`src/rtl/nand_bus_arbiter_pkg.sv`:
```
// Shared types and constants for the NAND bus arbiter and its schedulers.
package nand_bus_pkg;

    typedef enum logic [1:0] {
        IDLE = 2'd0,
        OWN  = 2'd1,
        TURN = 2'd2
    } arb_state_t;

    localparam int unsigned CHIP_ID_W      = 3;
    localparam int unsigned RB_SYNC_STAGES = 2;

endpackage

```
`src/rtl/nand_bus_arbiter_rr_pick.sv`:
```
// Combinational circular priority search: first set bit of elig at or above ptr, wrapping.
module rr_pick #(
    parameter  int unsigned N     = 8,
    localparam int unsigned PTR_W = $clog2(N)
) (
    input  logic [N-1:0]     elig,
    input  logic [PTR_W-1:0] ptr,
    output logic [N-1:0]     onehot,
    output logic             found
);

    logic [PTR_W-1:0] idx;

    // N is a power of two, so the PTR_W-bit add wraps the search circularly.
    always_comb begin
        onehot = '0;
        found  = 1'b0;
        idx    = '0;
        for (int unsigned i = 0; i < N; i++) begin
            idx = ptr + PTR_W'(i);
            if (!found && elig[idx]) begin
                onehot[idx] = 1'b1;
                found       = 1'b1;
            end
        end
    end

endmodule

```
`src/rtl/nand_bus_arbiter.sv`:
```
// Round-robin owner arbitration for one shared NAND bus, with CE_n drive, turnaround gaps
// and R/B_n synchronisation. Optional hold watchdog: define NAND_ARB_WATCHDOG_EN.
module nand_bus_arbiter
    import nand_bus_pkg::*;
#(
    parameter  int unsigned NUM_CHIPS   = 8,
    parameter  int unsigned TURN_CYCLES = 2,
    parameter  int unsigned HOLD_LIMIT  = 1024,
    localparam int unsigned ID_W        = $clog2(NUM_CHIPS)
) (
    input  logic                 CLK,
    input  logic                 RST,
    input  logic [NUM_CHIPS-1:0] req,
    input  logic [NUM_CHIPS-1:0] req_wait_rdy,
    // "release" is a reserved word in SystemVerilog, hence the suffix.
    input  logic [NUM_CHIPS-1:0] release_pulse,
    input  logic [NUM_CHIPS-1:0] rb_n,
    output logic [NUM_CHIPS-1:0] gnt,
    output logic                 gnt_valid,
    output logic [ID_W-1:0]      gnt_id,
    output logic [NUM_CHIPS-1:0] cen,
    output logic [NUM_CHIPS-1:0] chip_ready,
    output logic                 timeout_err
);

    localparam logic [2:0] TURN_LAST = (TURN_CYCLES == 0) ? 3'd0 : 3'(TURN_CYCLES - 1);

    arb_state_t            state, state_d;
    logic [ID_W-1:0]       ptr, ptr_d;
    logic [2:0]            turn_cnt, turn_cnt_d;
    logic [NUM_CHIPS-1:0]  gnt_d;
    logic [ID_W-1:0]       gnt_id_d;
    logic [NUM_CHIPS-1:0]  rb_sync [RB_SYNC_STAGES];
    logic [NUM_CHIPS-1:0]  elig;
    logic [NUM_CHIPS-1:0]  pick_oh;
    logic                  pick_found;
    logic [ID_W-1:0]       pick_id;
    logic                  owner_rel;
    logic                  arbitrate;
    logic                  force_rel;

    always_ff @(posedge CLK) begin
        if (RST) begin
            for (int unsigned s = 0; s < RB_SYNC_STAGES; s++)
                rb_sync[s] <= '0;
        end else begin
            rb_sync[0] <= rb_n;
            for (int unsigned s = 1; s < RB_SYNC_STAGES; s++)
                rb_sync[s] <= rb_sync[s-1];
        end
    end

    assign chip_ready = rb_sync[RB_SYNC_STAGES-1];
    assign elig       = req & (~req_wait_rdy | chip_ready);
    assign owner_rel  = release_pulse[gnt_id];

    rr_pick #(.N(NUM_CHIPS)) u_pick (
        .elig   (elig),
        .ptr    (ptr),
        .onehot (pick_oh),
        .found  (pick_found)
    );

    always_comb begin
        pick_id = '0;
        for (int unsigned i = 0; i < NUM_CHIPS; i++)
            if (pick_oh[i]) pick_id = ID_W'(i);
    end

`ifdef NAND_ARB_WATCHDOG_EN
    localparam int unsigned HOLD_W    = $clog2(HOLD_LIMIT + 1);
    localparam logic [HOLD_W-1:0] HOLD_LAST = HOLD_W'(HOLD_LIMIT - 1);

    logic [HOLD_W-1:0] hold_cnt;

    assign force_rel = (state == OWN) && (hold_cnt == HOLD_LAST) && !owner_rel;

    always_ff @(posedge CLK) begin
        if (RST || state != OWN) hold_cnt <= '0;
        else                     hold_cnt <= hold_cnt + HOLD_W'(1);
    end
`else
    assign force_rel = 1'b0;
`endif

    assign timeout_err = force_rel;

    // The final TURN cycle arbitrates directly, so a waiting requester sees exactly
    // TURN_CYCLES all-high CE cycles between owners instead of TURN_CYCLES + 1.
    assign arbitrate = (state == IDLE) || ((state == TURN) && (turn_cnt == TURN_LAST));

    always_comb begin
        state_d    = state;
        ptr_d      = ptr;
        turn_cnt_d = turn_cnt;
        gnt_d      = gnt;
        gnt_id_d   = gnt_id;
        case (state)
            OWN: begin
                if (owner_rel || force_rel) begin
                    gnt_d      = '0;
                    gnt_id_d   = '0;
                    ptr_d      = gnt_id + ID_W'(1);
                    turn_cnt_d = '0;
                    state_d    = (TURN_CYCLES == 0) ? IDLE : TURN;
                end
            end
            TURN: begin
                if (turn_cnt != TURN_LAST) turn_cnt_d = turn_cnt + 3'd1;
                else                       state_d    = IDLE;
            end
            default: ;
        endcase
        if (arbitrate && pick_found) begin
            state_d  = OWN;
            gnt_d    = pick_oh;
            gnt_id_d = pick_id;
        end
    end

    always_ff @(posedge CLK) begin
        if (RST) begin
            state    <= IDLE;
            ptr      <= '0;
            turn_cnt <= '0;
            gnt      <= '0;
            gnt_id   <= '0;
        end else begin
            state    <= state_d;
            ptr      <= ptr_d;
            turn_cnt <= turn_cnt_d;
            gnt      <= gnt_d;
            gnt_id   <= gnt_id_d;
        end
    end

    assign gnt_valid = |gnt;
    assign cen       = ~gnt;

endmodule

```
`config.mk`:
```
export PLATFORM = asap7
export DESIGN_NAME = nand_bus_arbiter
export DESIGN_NICKNAME = d
export VERILOG_FILES = /design/src/rtl/nand_bus_arbiter_pkg.sv /design/src/rtl/nand_bus_arbiter_rr_pick.sv /design/src/rtl/nand_bus_arbiter.sv
export SDC_FILE = /design/constraint.sdc
export NUM_CORES = 1
export LEC_CHECK = 0
export BUFFER_PORTS_ARGS = -buffer_cell BUFx2_ASAP7_75t_R
export CELL_PAD_IN_SITES_DETAIL_PLACEMENT = 1
export CELL_PAD_IN_SITES_GLOBAL_PLACEMENT = 2
export CORE_AREA = 1 1 12.4 12.6
export CORNER = TC
export CTS_BUF_LIST = BUFx8_ASAP7_75t_R BUFx16f_ASAP7_75t_R
export DETAILED_ROUTE_END_ITERATION = 10
export DIE_AREA = 0 0 13.4 13.6
export PLACE_DENSITY = 0.76
export SKIP_CTS_REPAIR_TIMING = 1
export SLEW_MARGIN = 30
export SYNTH_ARGS = -nofsm -noshare
export SYNTH_HDL_FRONTEND = slang
export SYNTH_SLANG_ARGS = --single-unit
```
`constraint.sdc`:
```
# times in ps, capacitances in fF
create_clock -name CLK -period 440 [get_ports CLK]
set_input_delay 22 -clock CLK [delete_from_list [all_inputs] [get_ports CLK]]
set_output_delay 22 -clock CLK [all_outputs]
set_load 1 [all_outputs]
```
After elaboration in Yosys (flattened, before gate mapping)
Memories as Yosys holds them, arrays and structs flattened.
Index checks and enable logic that the tools add are counted.

word-level totals
  register bits after elaboration = 19
  memory bits (writable) = 16
  input port bits = 34
  output and inout port bits = 29
  memories kept = 1

memories
  name     words  width  rd ports  clocked after Yosys merged registers in  wr ports  line                    source
  rb_sync  2      8      2         0                                        2         nand_bus_arbiter.sv:33  logic [NUM_CHIPS-1:0] rb_sync [RB_SYNC_STAGES];

operators by class
  $add $sub $neg = 9
  order comparisons = 17
  equal/unequal tests = 9
  muxes and demuxes = 74
  bitwise logic cells = 13
  reduce and logical (&&, ||, !) cells = 37

operator list
  kind                 count
  $mux 8               13
  $or 8x8->8           8
  $lt 3x4->1 const B   9
  $mux 1               30
  $mux 3               10
  $bmux 1 s3           9
  $demux 1 s3          8
  $ge 3x1->1 const B   8
  $logic_and 1x1->1    17
  $not 8->8            2
  $add 3x3->3 const B  4
  $add 3x1->3 const B  3
  $reduce_and 3->1     3
  $and 8x8->8          1
  $reduce_or 8->1      1
  $logic_not 1->1      7
  $add 3x2->3 const B  2
  $pmux 3 s2           1
  $reduce_bool 2->1    3
  $mux 2               2
  $ne 2x2->1 const B   2
  $pmux 2 s2           1
  $reduce_and 2->1     2
  $eq 3x1->1 const B   1
  11 further kinds     12

Logic depth before layout (Yosys ltp)
Gate-level depths: netlist of run 1.

  depth after elaboration = 35
  gate-level depth with buffers = 12
  depth with buffers taken out = 10

By module
A second synthesis of run 1 with hierarchy kept.

unflattened totals
  cell total of the unflattened synthesis = 390
  area, all modules = 44.090 um^2

by module, submodules not included
  module            instances  cells each  area each (um^2)  seq. area each (um^2)
  nand_bus_arbiter  1          197         23.722            10.206
  rr_pick           1          193         20.368            0.000

Least setup slack after synthesis of run 1
Ideal clock, no wire load.

  path type = reg2reg
  start point = reg ptr[0]
  end point = reg gnt[1]
  setup time = 6.8 ps
  data arrival time = 421.2 ps
  required time = 433.2 ps
  slack = 12.1 ps
  cell stages (with the launch flop) = 13
  path buffers = 3
  cells stage by stage = DFFHQNx1 BUFx2 BUFx2 AND2x2 AO222x2 NOR3x1 AND2x2 AND3x1 AO21x1 BUFx2 INVx1 AO21x1 OA211x2

between the ends
  cells in the longest elaborated chain, start to end = 27
  elaborated cells between the ends (all ways) = 105
  those cells by class = 7 x add/sub; 16 x order compare; 49 x mux; 7 x bitwise; 26 x reduce/logical

RTL lines
  item                                                 line                     source
  start: declaration                                   nand_bus_arbiter.sv:29   logic [ID_W-1:0] ptr, ptr_d;
  start signal: assignment                             nand_bus_arbiter.sv:130  ptr <= ptr_d;
  branches (longest 27 deep; another with $lt 3x4->1)  -
  end signal: assignment                               nand_bus_arbiter.sv:132  gnt <= gnt_d;
  end: declaration                                     nand_bus_arbiter.sv:18   output logic [NUM_CHIPS-1:0] gnt,

Parallel ways; which one is timed is not known. The select of a mux whose other input is x is not followed.
A chain may end at the register's enable or synchronous reset.

Worst setup path after layout of run 1
  start point = reg ptr[1]
  end point = reg gnt_id[1]

between the ends
  cells in the longest elaborated chain, start to end = 31
  elaborated cells between the ends (all ways) = 111
  those cells by class = 7 x add/sub; 16 x order compare; 55 x mux; 7 x bitwise; 26 x reduce/logical

RTL lines
  item                                                 line                     source
  branches (longest 31 deep; another with $lt 3x4->1)  -
  end signal: assignment                               nand_bus_arbiter.sv:133  gnt_id <= gnt_id_d;
  end: declaration                                     nand_bus_arbiter.sv:20   output logic [ID_W-1:0] gnt_id,

Parallel ways; which one is timed is not known. The select of a mux whose other input is x is not followed.

==> reports/metrics.csv, run 1 <==
stage;metric;value;unit
cts;cts_tree;done;
worst_setup_path;r2r_setup_slack;-5;ps
finish;final_common_cell;BUFx2;
routing;wl_m3;530;µm
logic_synthesis;ys_seq_elements;35;
hold_path;hold_end;state[1]$_SDFFE_PP0P_;
timing;tightest_slew;135.0;ps
timing;finalSetupViolations;2;
worst_setup_path;r2r-start;ptr[1]$_SDFFE_PP0P_;
power;powerDensity;14020;mW/mm²
run;maxCapViolations;0;
logic_synthesis;synth_area;39.37;µm²
logic_synthesis;ys_types;37;
routing;wirelength;1075;µm
worst_setup_path;required;482;ps
routing;drt-pass1-iter-count;3;
hold_path;hold_path.class;in2reg;
floorplan;die_width;13.40;µm
finish;fin_nets;458;
power;p_leak;48.33;nW
cts;clk_latency;48;ps
worst_setup_path;worst-endpoint-arrival;488;ps
floorplan;core;128.6;µm²
logic_synthesis;synth_compound_area_frac;0.3000;
grt;grt_pass1_wl;1641;µm
place;port-buffer-count;61;
timing;min_period;445.5;ps
cts;cts.sinks;35;
floorplan;io_pins;63;
routing;viasPerCell;6.994;
finish;area_growth_syn_to_layout;26.70;%
timing;rsz0062_at_grt;yes;
worst_setup_path;critPathMaxFanout;13;
worst_setup_path;end_kind;flip-flop;
logic_synthesis;synthArstFlopShare;0;
logic_synthesis;synth_xor_area_frac;0.01630;
logic_synthesis;synth_simple_gate_area_frac;0.3359;
floorplan;die_area;182.2;µm²
logic_synthesis;ys_seq_area_frac;0.2593;
status;status;finished, violations left;
status;failed_checks;negative setup slack;
routing;num_vias;3560;
routing;avgRoutedWirePerCell;2.112;µm
timing;worst_slack;-5.454;ps
timing;fmax;2.245;GHz
logic_synthesis;synthAdderAreaFrac;0;
logic_synthesis;synth_nets;368;
power;ir_drop;3043;µV
routing;wl_m4;83;µm
cts;htreeDepth;2;
grt;grt_pass1_vias;3354;
timing;hold_violations;0;
timing;hold_ws;6.702;ps
floorplan;row_count;42;
routing;m2Wirelength;415;µm
logic_synthesis;syn_avg_cell_area;0.1179;µm²
routing;ant_nets;0;
worst_setup_path;regToRegEndpoint;gnt_id[1]$_SDFFE_PP0P_;
place;gp_congestion;0.5935;
worst_setup_path;critical_path_class;reg2reg;
finish;layout_common_cells;BUFx2 (69), AND2x2 (46), DFFHQNx1 (34), BUFx3 (34), INVx1 (30);
cts;clkTransAtPathRegs;15;ps
hold_path;hold_depth;2;
worst_setup_path;start_kind;flip-flop;
cts;cts_made_buffers;5;
logic_synthesis;synthFlopType;DFFHQNx1;
finish;fillers;823;
cts;cts_max_path_buffers;2;
finish;drive_above_1_share;0.5294;
routing;drt_iter0_drc;132;
routing;drc;0;
floorplan;start_util;0.3061;
logic_synthesis;netlist_instances;334;
worst_setup_path;ff2ff_path_depth;11;
cts;clockRootBuffer;BUFx8;
logic_synthesis;synth_comb_area_leader;simple AND/OR/NAND/NOR gates;
timing;skew;2.359;ps
grt;grt_remaining_overflow;0;
hold_path;hp-start;RST;
place;dp_hpwl;862.8;µm
logic_synthesis;ys_warn_count;1;
finish;fin_util;0.3879;
grt;grt_max_degree;22;
timing;slew_headroom;0.5782;
timing;slew_violations;0;
finish;antennaDiodeCount;0;
timing;fin_tns_setup;-10.05;ps
grt;track_usage;0.07087;
timing;finalCritPeriodShare;1.012;
floorplan;die_height;13.60;µm
==> synthesized netlist by cell type, drive strengths merged (3+ instances only) <==
library cell / count / area (µm²)
OA211: 15 / 1.750
OA21: 9 / 0.9185
OR2: 11 / 0.9623
OA22: 7 / 1.021
AOI211: 3 / 0.5249
AND3: 24 / 2.347
BUF: 25 / 2.070
AND4: 4 / 0.4082
INV: 31 / 1.371
AND2: 47 / 4.112
NOR2: 20 / 1.750
AO222: 6 / 1.050
AO21: 13 / 1.137
OR4: 6 / 0.6124
AO221: 9 / 1.312
NAND2: 19 / 1.662
OR3: 8 / 0.6998
AO32: 25 / 2.945
DFFHQN: 35 / 10.21
==> stage by stage <==
step | power (W) | cell area, µm² | cells | setup slack (ps)
finish | 0.0006995 | 49.88 | 509 | -5.454
global route | 0.0007244 | 49.88 | 509 | -15.29
CTS | 0.0006851 | 48.49 | 493 | -17.20
detailed placement | 0.0005956 | 47.20 | 485 | -14.41
global placement | 0.0005954 | 47.20 | 485 | -6.467
floorplan | 0.0004937 | 39.37 | 334 | 12.05
==> worst max-delay path by stage <==
stage	start	endpoint	slack, ps	cells past startpoint
global route	ptr[1]$_SDFFE_PP0P_	gnt_id[0]$_SDFFE_PP0P_	-15	12
floorplan	ptr[0]$_SDFFE_PP0P_	gnt[1]$_SDFFE_PP0P_	12	12
CTS	ptr[1]$_SDFFE_PP0P_	gnt_id[1]$_SDFFE_PP0P_	-17	12
finish	ptr[1]$_SDFFE_PP0P_	gnt_id[1]$_SDFFE_PP0P_	-5	11
detailed placement	ptr[1]$_SDFFE_PP0P_	gnt_id[0]$_SDFFE_PP0P_	-14	12
global placement	ptr[1]$_SDFFE_PP0P_	gnt_id[0]$_SDFFE_PP0P_	-6	12
==> state kept, by name (all words and copies together), names as in the netlist <==
signal / flops
ptr: 3
rb_sync: 16
gnt_id: 3
state: 2
turn_cnt: 3
gnt: 8
==> worst max-delay path: stages (launching register included) <==
cell      delay, ps
DFFHQNx2         71
BUFx6f           31
AND2x2           24
AO32x1           37
AO222x2          49
OA211x2          40
OR2x2            26
AO32x1           31
AO221x1          35
OR3x1            34
OR3x1            30
AO32x1           31
==> final cells by class <==
cell class | instances | area (µm²) | share of cell area
Clock inverter | 2 | 0.1021 | 0.002046
Tie cell | 1 | 0.04374 | 0.0008769
Timing Repair Buffer | 108 | 8.733 | 0.1751
Sequential cell | 35 | 10.22 | 0.2049
Inverter | 31 | 1.385 | 0.02777
Multi-Input combinational cell | 242 | 25.75 | 0.5162
Tap cell | 84 | 2.449 | 0.04911
Clock buffer | 6 | 1.196 | 0.02397
==> layer usage <==
layer  share of wire  global-route usage  vias up
M4             0.077             0.02659       50
M3              0.49              0.1466      177
M2              0.39              0.1486     1937
M7                 0                   0        -
M5             0.042             0.02192        0
M6                 0                   0        0
M1                 -                   -     1396
==> cells by family (layout without fill, tap and decap cells) <==
family	Yosys count	count (layout)
AO/OA/AOI/OAI	94	94
flip-flops	35	35
XOR/XNOR	4	4
other	1	1
AND/OR/NAND/NOR	144	144
buffers and inverters	56	147
==> report_power, final <==
part	internal [W]	switching [W]	leakage, nW
Sequential	0.000123	0.0000183	7.89
Combinational	0.000241	0.000227	38.7
Clock	0.0000550	0.0000347	1.78
Total	0.000419	0.000280	48.3
No activity file was read; power rests on OpenSTA's default activity.
==> inputs of run 2 (changes only) <==
--- a/config.mk
+++ b/config.mk
@@ -7,14 +7,13 @@
 export LEC_CHECK = 0
 export BUFFER_PORTS_ARGS = -buffer_cell BUFx2_ASAP7_75t_R
 export CELL_PAD_IN_SITES_DETAIL_PLACEMENT = 1
-export CELL_PAD_IN_SITES_GLOBAL_PLACEMENT = 2
-export CORE_AREA = 1 1 12.4 12.6
+export CELL_PAD_IN_SITES_GLOBAL_PLACEMENT = 1
+export CORE_AREA = 1 1 11.2 11.4
 export CORNER = TC
 export CTS_BUF_LIST = BUFx8_ASAP7_75t_R BUFx16f_ASAP7_75t_R
 export DETAILED_ROUTE_END_ITERATION = 10
-export DIE_AREA = 0 0 13.4 13.6
-export PLACE_DENSITY = 0.76
-export SKIP_CTS_REPAIR_TIMING = 1
+export DIE_AREA = 0 0 12.2 12.4
+export PLACE_DENSITY = 0.77
 export SLEW_MARGIN = 30
 export SYNTH_ARGS = -nofsm -noshare
 export SYNTH_HDL_FRONTEND = slang
==> run 2 against run 1 <==
  * The run still ends with negative setup slack unresolved
  * Count of clock-buffer cells in the layout stayed put
  * Highest routed layer unchanged
  * Routed wire length is 0.19% higher
  * Clock skew is 0.11 ps higher
  * Non-clock buffer count is 5 lower
  * Setup slack worse by 2.8 ps
  * Critical path depth is 2 higher
  * Cell area is 0.61% lower
  * Sequential share of layout area is 0.13 points higher
  * Cell count is 2.6% lower
  * First-iteration DRC count is 14% higher
  * Largest cell class unchanged
  * Combinational power is 1% higher
  * Power is 0.87% higher
  * Critical path type unchanged
==> reports/metrics.csv, run 2 (synthesis gave the netlist of run 1 again) <==
stage;metric;value;unit
grt;grt_remaining_overflow;0;
grt;grt_max_degree;22;
finish;multi_input_area;25.98;µm²
floorplan;die_area;151.3;µm²
finish;area_growth_syn_to_layout;25.93;%
place;port-buffer-count;61;
timing;hold_violations;0;
timing;finalSetupViolations;3;
timing;fmax;2.231;GHz
status;status;finished, violations left;
timing;slew_violations;0;
routing;drt_iter0_drc;150;
worst_setup_path;required;483;ps
floorplan;die_height;12.40;µm
power;combPwrFrac;0.673;
worst_setup_path;r2r_setup_slack;-8;ps
worst_setup_path;r2r-start;ptr[1]$_SDFFE_PP0P_;
status;failed_checks;negative setup slack;
power;internal_power;0.0004199;W
run;maxCapViolations;0;
floorplan;start_util;0.3779;
cts;cts_tree;done;
cts;clkTransAtPathRegs;16;ps
worst_setup_path;crit_chain;BUFx3 -> BUFx6f -> XNOR2x2 -> NAND2x1 -> OA22x2 -> NAND2x1 -> OA211x2 -> BUFx6f -> AND3x4 -> AO32x1 -> OR3x1 -> OR4x1 -> AO32x1;
cts;clk_latency;48;ps
cts;htreeDepth;2;
routing;ant_nets;0;
timing;worst_slack;-8.225;ps
finish;layout_common_cells;BUFx2 (70), AND2x2 (46), DFFHQNx1 (34), INVx1 (31), BUFx3 (25);
finish;ff_latch_area;10.22;µm²
power;clkPwrFrac;0.129;
worst_setup_path;slowest_stage;DFFHQNx2;
floorplan;core;104.2;µm²
worst_setup_path;worst-path-buf-inv;3;
cts;clockRootBuffer;BUFx8;
power;p_sw;0.0002856;W
timing;tightest_slew;138.3;ps
timing;skew;2.465;ps
worst_setup_path;ff2ff_path_depth;13;
timing;slew_headroom;0.5677;
floorplan;io_pins;63;
hold_path;hp-start;RST;
cts;cts_max_path_buffers;2;
power;p_total;0.0007056;W
hold_path;hold_end;state[1]$_SDFFE_PP0P_;
cts;cts_made_buffers;5;
place;preCtsSetupSlack;-12.44;ps
floorplan;die_width;12.20;µm
grt;grt_pass1_vias;3529;
worst_setup_path;end_kind;flip-flop;
power;p_sw_frac;0.4048;
routing;drt-pass1-iter-count;4;
finish;regMostFlops;rb_sync;
routing;drc;0;
finish;fillers;758;
finish;final_common_cell;BUFx2;
finish;largest_reg_flops;16;
worst_setup_path;crit_family;compound AO/OA/AOI/OAI gates;
timing;rsz0062_at_grt;yes;
timing;finalCritPeriodShare;1.019;
finish;fin_nets;453;
hold_path;hold_depth;2;
worst_setup_path;critical_path_class;reg2reg;
worst_setup_path;slowest_delay;62;ps
power;seqPwrFrac;0.198;
routing;viasPerCell;7.391;
grt;track_usage;0.08604;
finish;largestRegisters;rb_sync x16, gnt x8;
power;p_leak;47.93;nW
finish;antennaDiodeCount;0;
hold_path;hold_path.class;in2reg;
floorplan;row_count;38;
routing;num_vias;3666;
finish;drive_above_1_share;0.5286;
worst_setup_path;worstSetupPathDepth;13;
power;powerDensity;14230;mW/mm²
worst_setup_path;regToRegEndpoint;gnt_id[0]$_SDFFE_PP0P_;
place;dp_hpwl;842.3;µm
place;gp_congestion;0.6167;
worst_setup_path;start_kind;flip-flop;
cts;cts.sinks;35;
timing;fin_tns_setup;-18.01;ps
worst_setup_path;worst-endpoint-arrival;491;ps
grt;grt_pass1_wl;1686;µm
worst_setup_path;critPathMaxFanout;10;
timing;min_period;448.2;ps
power;ir_drop;4492;µV
routing;wirelength;1077;µm
routing;avgRoutedWirePerCell;2.171;µm
==> run 2: changes by cell type in the layout (fill, tap and decap cells not counted), sizes merged <==
| cell | delta |
|---|---|
| BUF | -5 |
==> run 2: metal layers <==
metal | vias up | track usage | wire [µm]
M2 | 1962 | 0.1748 | 378
M3 | 266 | 0.1883 | 544
M1 | 1386 | - | -
M5 | 0 | 0.02435 | 40
M7 | - | 0 | 0
M4 | 52 | 0.02921 | 114
M6 | 0 | 0 | 0
==> run 2: final cells by class <==
class | instances | area share
Clock buffer | 6 | 0.02412
Clock inverter | 2 | 0.002059
Inverter | 31 | 0.02794
Multi-Input combinational cell | 242 | 0.5241
Sequential cell | 35 | 0.2062
Tap cell | 76 | 0.04471
Tie cell | 1 | 0.0008824
Timing Repair Buffer | 103 | 0.1700
==> run 2: worst reg2reg max path: cells and delay by family, from the launching register on <==
| family | cells | stage delay [ps] |
|---|---|---|
| xor+xnor | 1 | 43 |
| compound gates | 4 | 136 |
| buf+inv | 3 | 68 |
| simple gates | 5 | 134 |
| flops | 1 | 62 |
==> run 2: power by group through the flow <==
stage | Sequential (W) | Combinational, W | Clock [W]
2_1_floorplan | 0.000142 | 0.000352 | 0
3_5_place_dp | 0.000144 | 0.000442 | 0
3_3_place_gp | 0.000144 | 0.000437 | 0
5_1_grt | 0.000141 | 0.000492 | 0.0000947
6_report | 0.000140 | 0.000475 | 0.0000909
4_1_cts | 0.000140 | 0.000464 | 0.0000919
==> run 2: worst max-delay path by stage <==
stage	slack, ps	endpoint	start
after floorplan	12	gnt[1]$_SDFFE_PP0P_	ptr[0]$_SDFFE_PP0P_
after global placement	-5	gnt_id[0]$_SDFFE_PP0P_	ptr[1]$_SDFFE_PP0P_
after detailed placement	-12	gnt_id[0]$_SDFFE_PP0P_	ptr[1]$_SDFFE_PP0P_
after CTS	-2	gnt_id[0]$_SDFFE_PP0P_	ptr[1]$_SDFFE_PP0P_
after global routing	-15	gnt_id[2]$_SDFFE_PP0P_	ptr[1]$_SDFFE_PP0P_
final	-8	gnt_id[0]$_SDFFE_PP0P_	ptr[1]$_SDFFE_PP0P_
==> run 2: what timing repair did <==
action,CTS,global route
hold endpoints to repair,8,0
pin swaps,6,4
gates cloned,1,0
setup endpoints to repair,6,6
hold buffers,8,0
gates resized for setup,10,4
setup buffers,5,3
==> run 2: stage by stage <==
stage            util  instance area [µm²]  std cells  hold WS (ps)
2_1_floorplan       -                39.37        334         28.05
3_3_place_gp   0.4447                46.32        471         44.81
3_5_place_dp   0.4447                46.32        471         44.81
4_1_cts        0.4716                49.12        493         7.060
5_1_grt        0.4759                49.57        496         7.748
6_report       0.4759                49.57        496         5.553
==> inputs of run 3 (changes only) <==
==> constraint.sdc (replaced) <==
# times in ps, capacitances in fF
create_clock -name CLK -period 380 [get_ports CLK]
set_input_delay 19 -clock CLK [delete_from_list [all_inputs] [get_ports CLK]]
set_output_delay 19 -clock CLK [all_outputs]
set_load 1 [all_outputs]
==> run 3 against run 2 <==
  * The flow still finishes with violations (negative setup slack)
  * Maximum frequency is 0.19% lower
  * Power is 25% higher
  * Cell area is 7.1% higher
  * Die area stayed put
  * Clock power is 13% higher
  * Combinational power is 30% higher
  * Clock skew is 0.53 ps higher
  * Sequential power is 16% higher
  * Non-clock buffer count is 34 higher
  * Sequential share of layout area is 1.4 points lower
  * Critical path depth is 1 lower
  * Largest power group unchanged
  * Highest routed layer unchanged
==> reports/metrics.csv, run 3 (synthesis gave the netlist of run 1 again) <==
stage;metric;value;unit
timing;finalCritPeriodShare;1.182;
hold_path;hold_end;state[1]$_SDFFE_PP0P_;
grt;grt_pass1_wl;1810;µm
cts;clkTransAtPathRegs;16;ps
grt;grt_remaining_overflow;0;
cts;htreeDepth;2;
finish;fin_util;0.5097;
hold_path;hold_path.class;in2reg;
routing;drt_iter0_drc;135;
routing;drt-pass1-iter-count;4;
place;gp_congestion;0.5818;
finish;fin_nets;487;
grt;grt_max_degree;21;
finish;ff_latch_area;10.22;µm²
timing;min_period;449.1;ps
cts;clockRootBuffer;BUFx8;
worst_setup_path;end_kind;flip-flop;
status;failed_checks;negative setup slack;
timing;rsz0062_at_grt;yes;
finish;area_growth_syn_to_layout;34.85;%
worst_setup_path;worst-endpoint-arrival;492;ps
timing;slew_headroom;0.7437;
hold_path;hold_depth;2;
timing;finalSetupViolations;12;
cts;cts_max_path_buffers;2;
floorplan;start_util;0.3779;
worst_setup_path;r2r-start;ptr[1]$_SDFFE_PP0P_;
power;ir_drop;7128;µV
routing;wirelength;1108;µm
power;powerDensity;16670;mW/mm²
run;maxCapViolations;0;
finish;drive_above_1_share;0.5683;
timing;hold_ws;5.072;ps
worst_setup_path;regToRegEndpoint;gnt_id[0]$_SDFFE_PP0P_;
timing;skew;2.998;ps
finish;final_common_cell;BUFx2;
finish;fillers;787;
floorplan;die_height;12.40;µm
timing;tightest_slew;82.01;ps
finish;regMostFlops;rb_sync;
place;placed_area;50.34;µm²
cts;clk_latency;48;ps
grt;grt_pass1_vias;3785;
floorplan;die_width;12.20;µm
finish;layout_common_cells;BUFx2 (69), BUFx3 (59), AND2x2 (43), DFFHQNx1 (34), INVx1 (30);
routing;viasPerCell;6.911;
place;dp_hpwl;894;µm
floorplan;die_area;151.3;µm²
worst_setup_path;start_kind;flip-flop;
worst_setup_path;ff2ff_path_depth;12;
routing;num_vias;3663;
floorplan;core;104.2;µm²
cts;cts_made_buffers;5;
finish;multi_input_area;26.33;µm²
timing;hold_violations;0;
floorplan;io_pins;63;
status;status;finished, violations left;
worst_setup_path;critical_path_class;reg2reg;
routing;avgRoutedWirePerCell;2.091;µm
timing;fmax;2.227;GHz
grt;track_usage;0.09159;
cts;cts.sinks;35;
timing;slew_violations;0;
finish;post-route-cell-area;53.09;µm²
routing;ant_nets;0;
hold_path;hp-start;RST;
finish;largestRegisters;rb_sync x16, gnt x8;
routing;drc;0;
power;p_leak;53.36;nW
timing;worst_slack;-69.08;ps
worst_setup_path;critPathMaxFanout;6;
finish;largest_reg_flops;16;
place;port-buffer-count;61;
floorplan;row_count;38;
worst_setup_path;r2r_setup_slack;-69;ps
cts;cts_tree;done;
worst_setup_path;required;423;ps
finish;antennaDiodeCount;0;
## run 3: per-layer routing
metal / routed length (µm) / up-vias / GRT usage
M1: - / 1454 / -
M2: 402 / 1946 / 0.1933
M3: 563 / 228 / 0.2009
M4: 118 / 35 / 0.03368
M5: 24 / 0 / 0.01439
M6: 0 / 0 / 0
M7: 0 / - / 0
## run 3: how the worst max path moves through the flow
stage / start / endpoint / slack [ps] / cells after the start
after global placement: ptr[1]$_SDFFE_PP0P_ / gnt_id[0]$_SDFFE_PP0P_ / -60 / 13
after floorplan: ptr[1]$_SDFFE_PP0P_ / gnt_id[1]$_SDFFE_PP0P_ / -38 / 12
after detailed placement: ptr[1]$_SDFFE_PP0P_ / gnt_id[0]$_SDFFE_PP0P_ / -69 / 13
final: ptr[1]$_SDFFE_PP0P_ / gnt_id[0]$_SDFFE_PP0P_ / -69 / 12
after CTS: ptr[1]$_SDFFE_PP0P_ / gnt_id[1]$_SDFFE_PP0P_ / -63 / 12
after global routing: ptr[1]$_SDFFE_PP0P_ / gnt_id[0]$_SDFFE_PP0P_ / -77 / 12
## run 3: power breakdown
group	switching (W)	leakage [nW]	internal [W]
clock	0.0000397	1.78	0.0000637
combinational	0.000288	43.7	0.000330
sequential	0.0000203	7.89	0.000143
## run 3: repair_timing
item,in CTS,in global routing
hold buffers,8,0
endpoints found under the setup margin,12,12
gates cloned,1,0
endpoints found under the hold margin,8,0
gates resized for setup,3,2
setup buffers,4,1
pin swaps,16,5
## run 3: final cells by class
class,count,share of cell area
clock buffer,6,0.02252
clock inverter,2,0.001923
inverter,31,0.02609
multi-input combinational,242,0.4960
sequential,35,0.1925
tap,76,0.04175
tie,1,0.0008239
timing repair buffer,137,0.2183
## run 3: critical path, cell delays in order (launching register included)
cell,delay [ps]
DFFHQNx1,73
BUFx3,28
AND2x2,19
AO32x1,39
AND3x1,36
NOR3x1,21
OA211x2,49
BUFx6f,23
AND3x4,26
AO32x1,31
OR3x1,30
OR4x1,38
AO32x1,28
## run 3: per-stage QoR
step                      setup TNS [ps]  std cells  power [W]  setup WS [ps]
after CTS                         -462.8        529  0.0008764         -62.80
after floorplan                   -276.1        334  0.0005955         -38.35
after global routing              -632.2        530  0.0009153         -76.94
final                             -526.5        530  0.0008848         -69.08
after global placement            -509.6        508  0.0007461         -59.99
after detailed placement          -588.3        508  0.0007528         -68.80
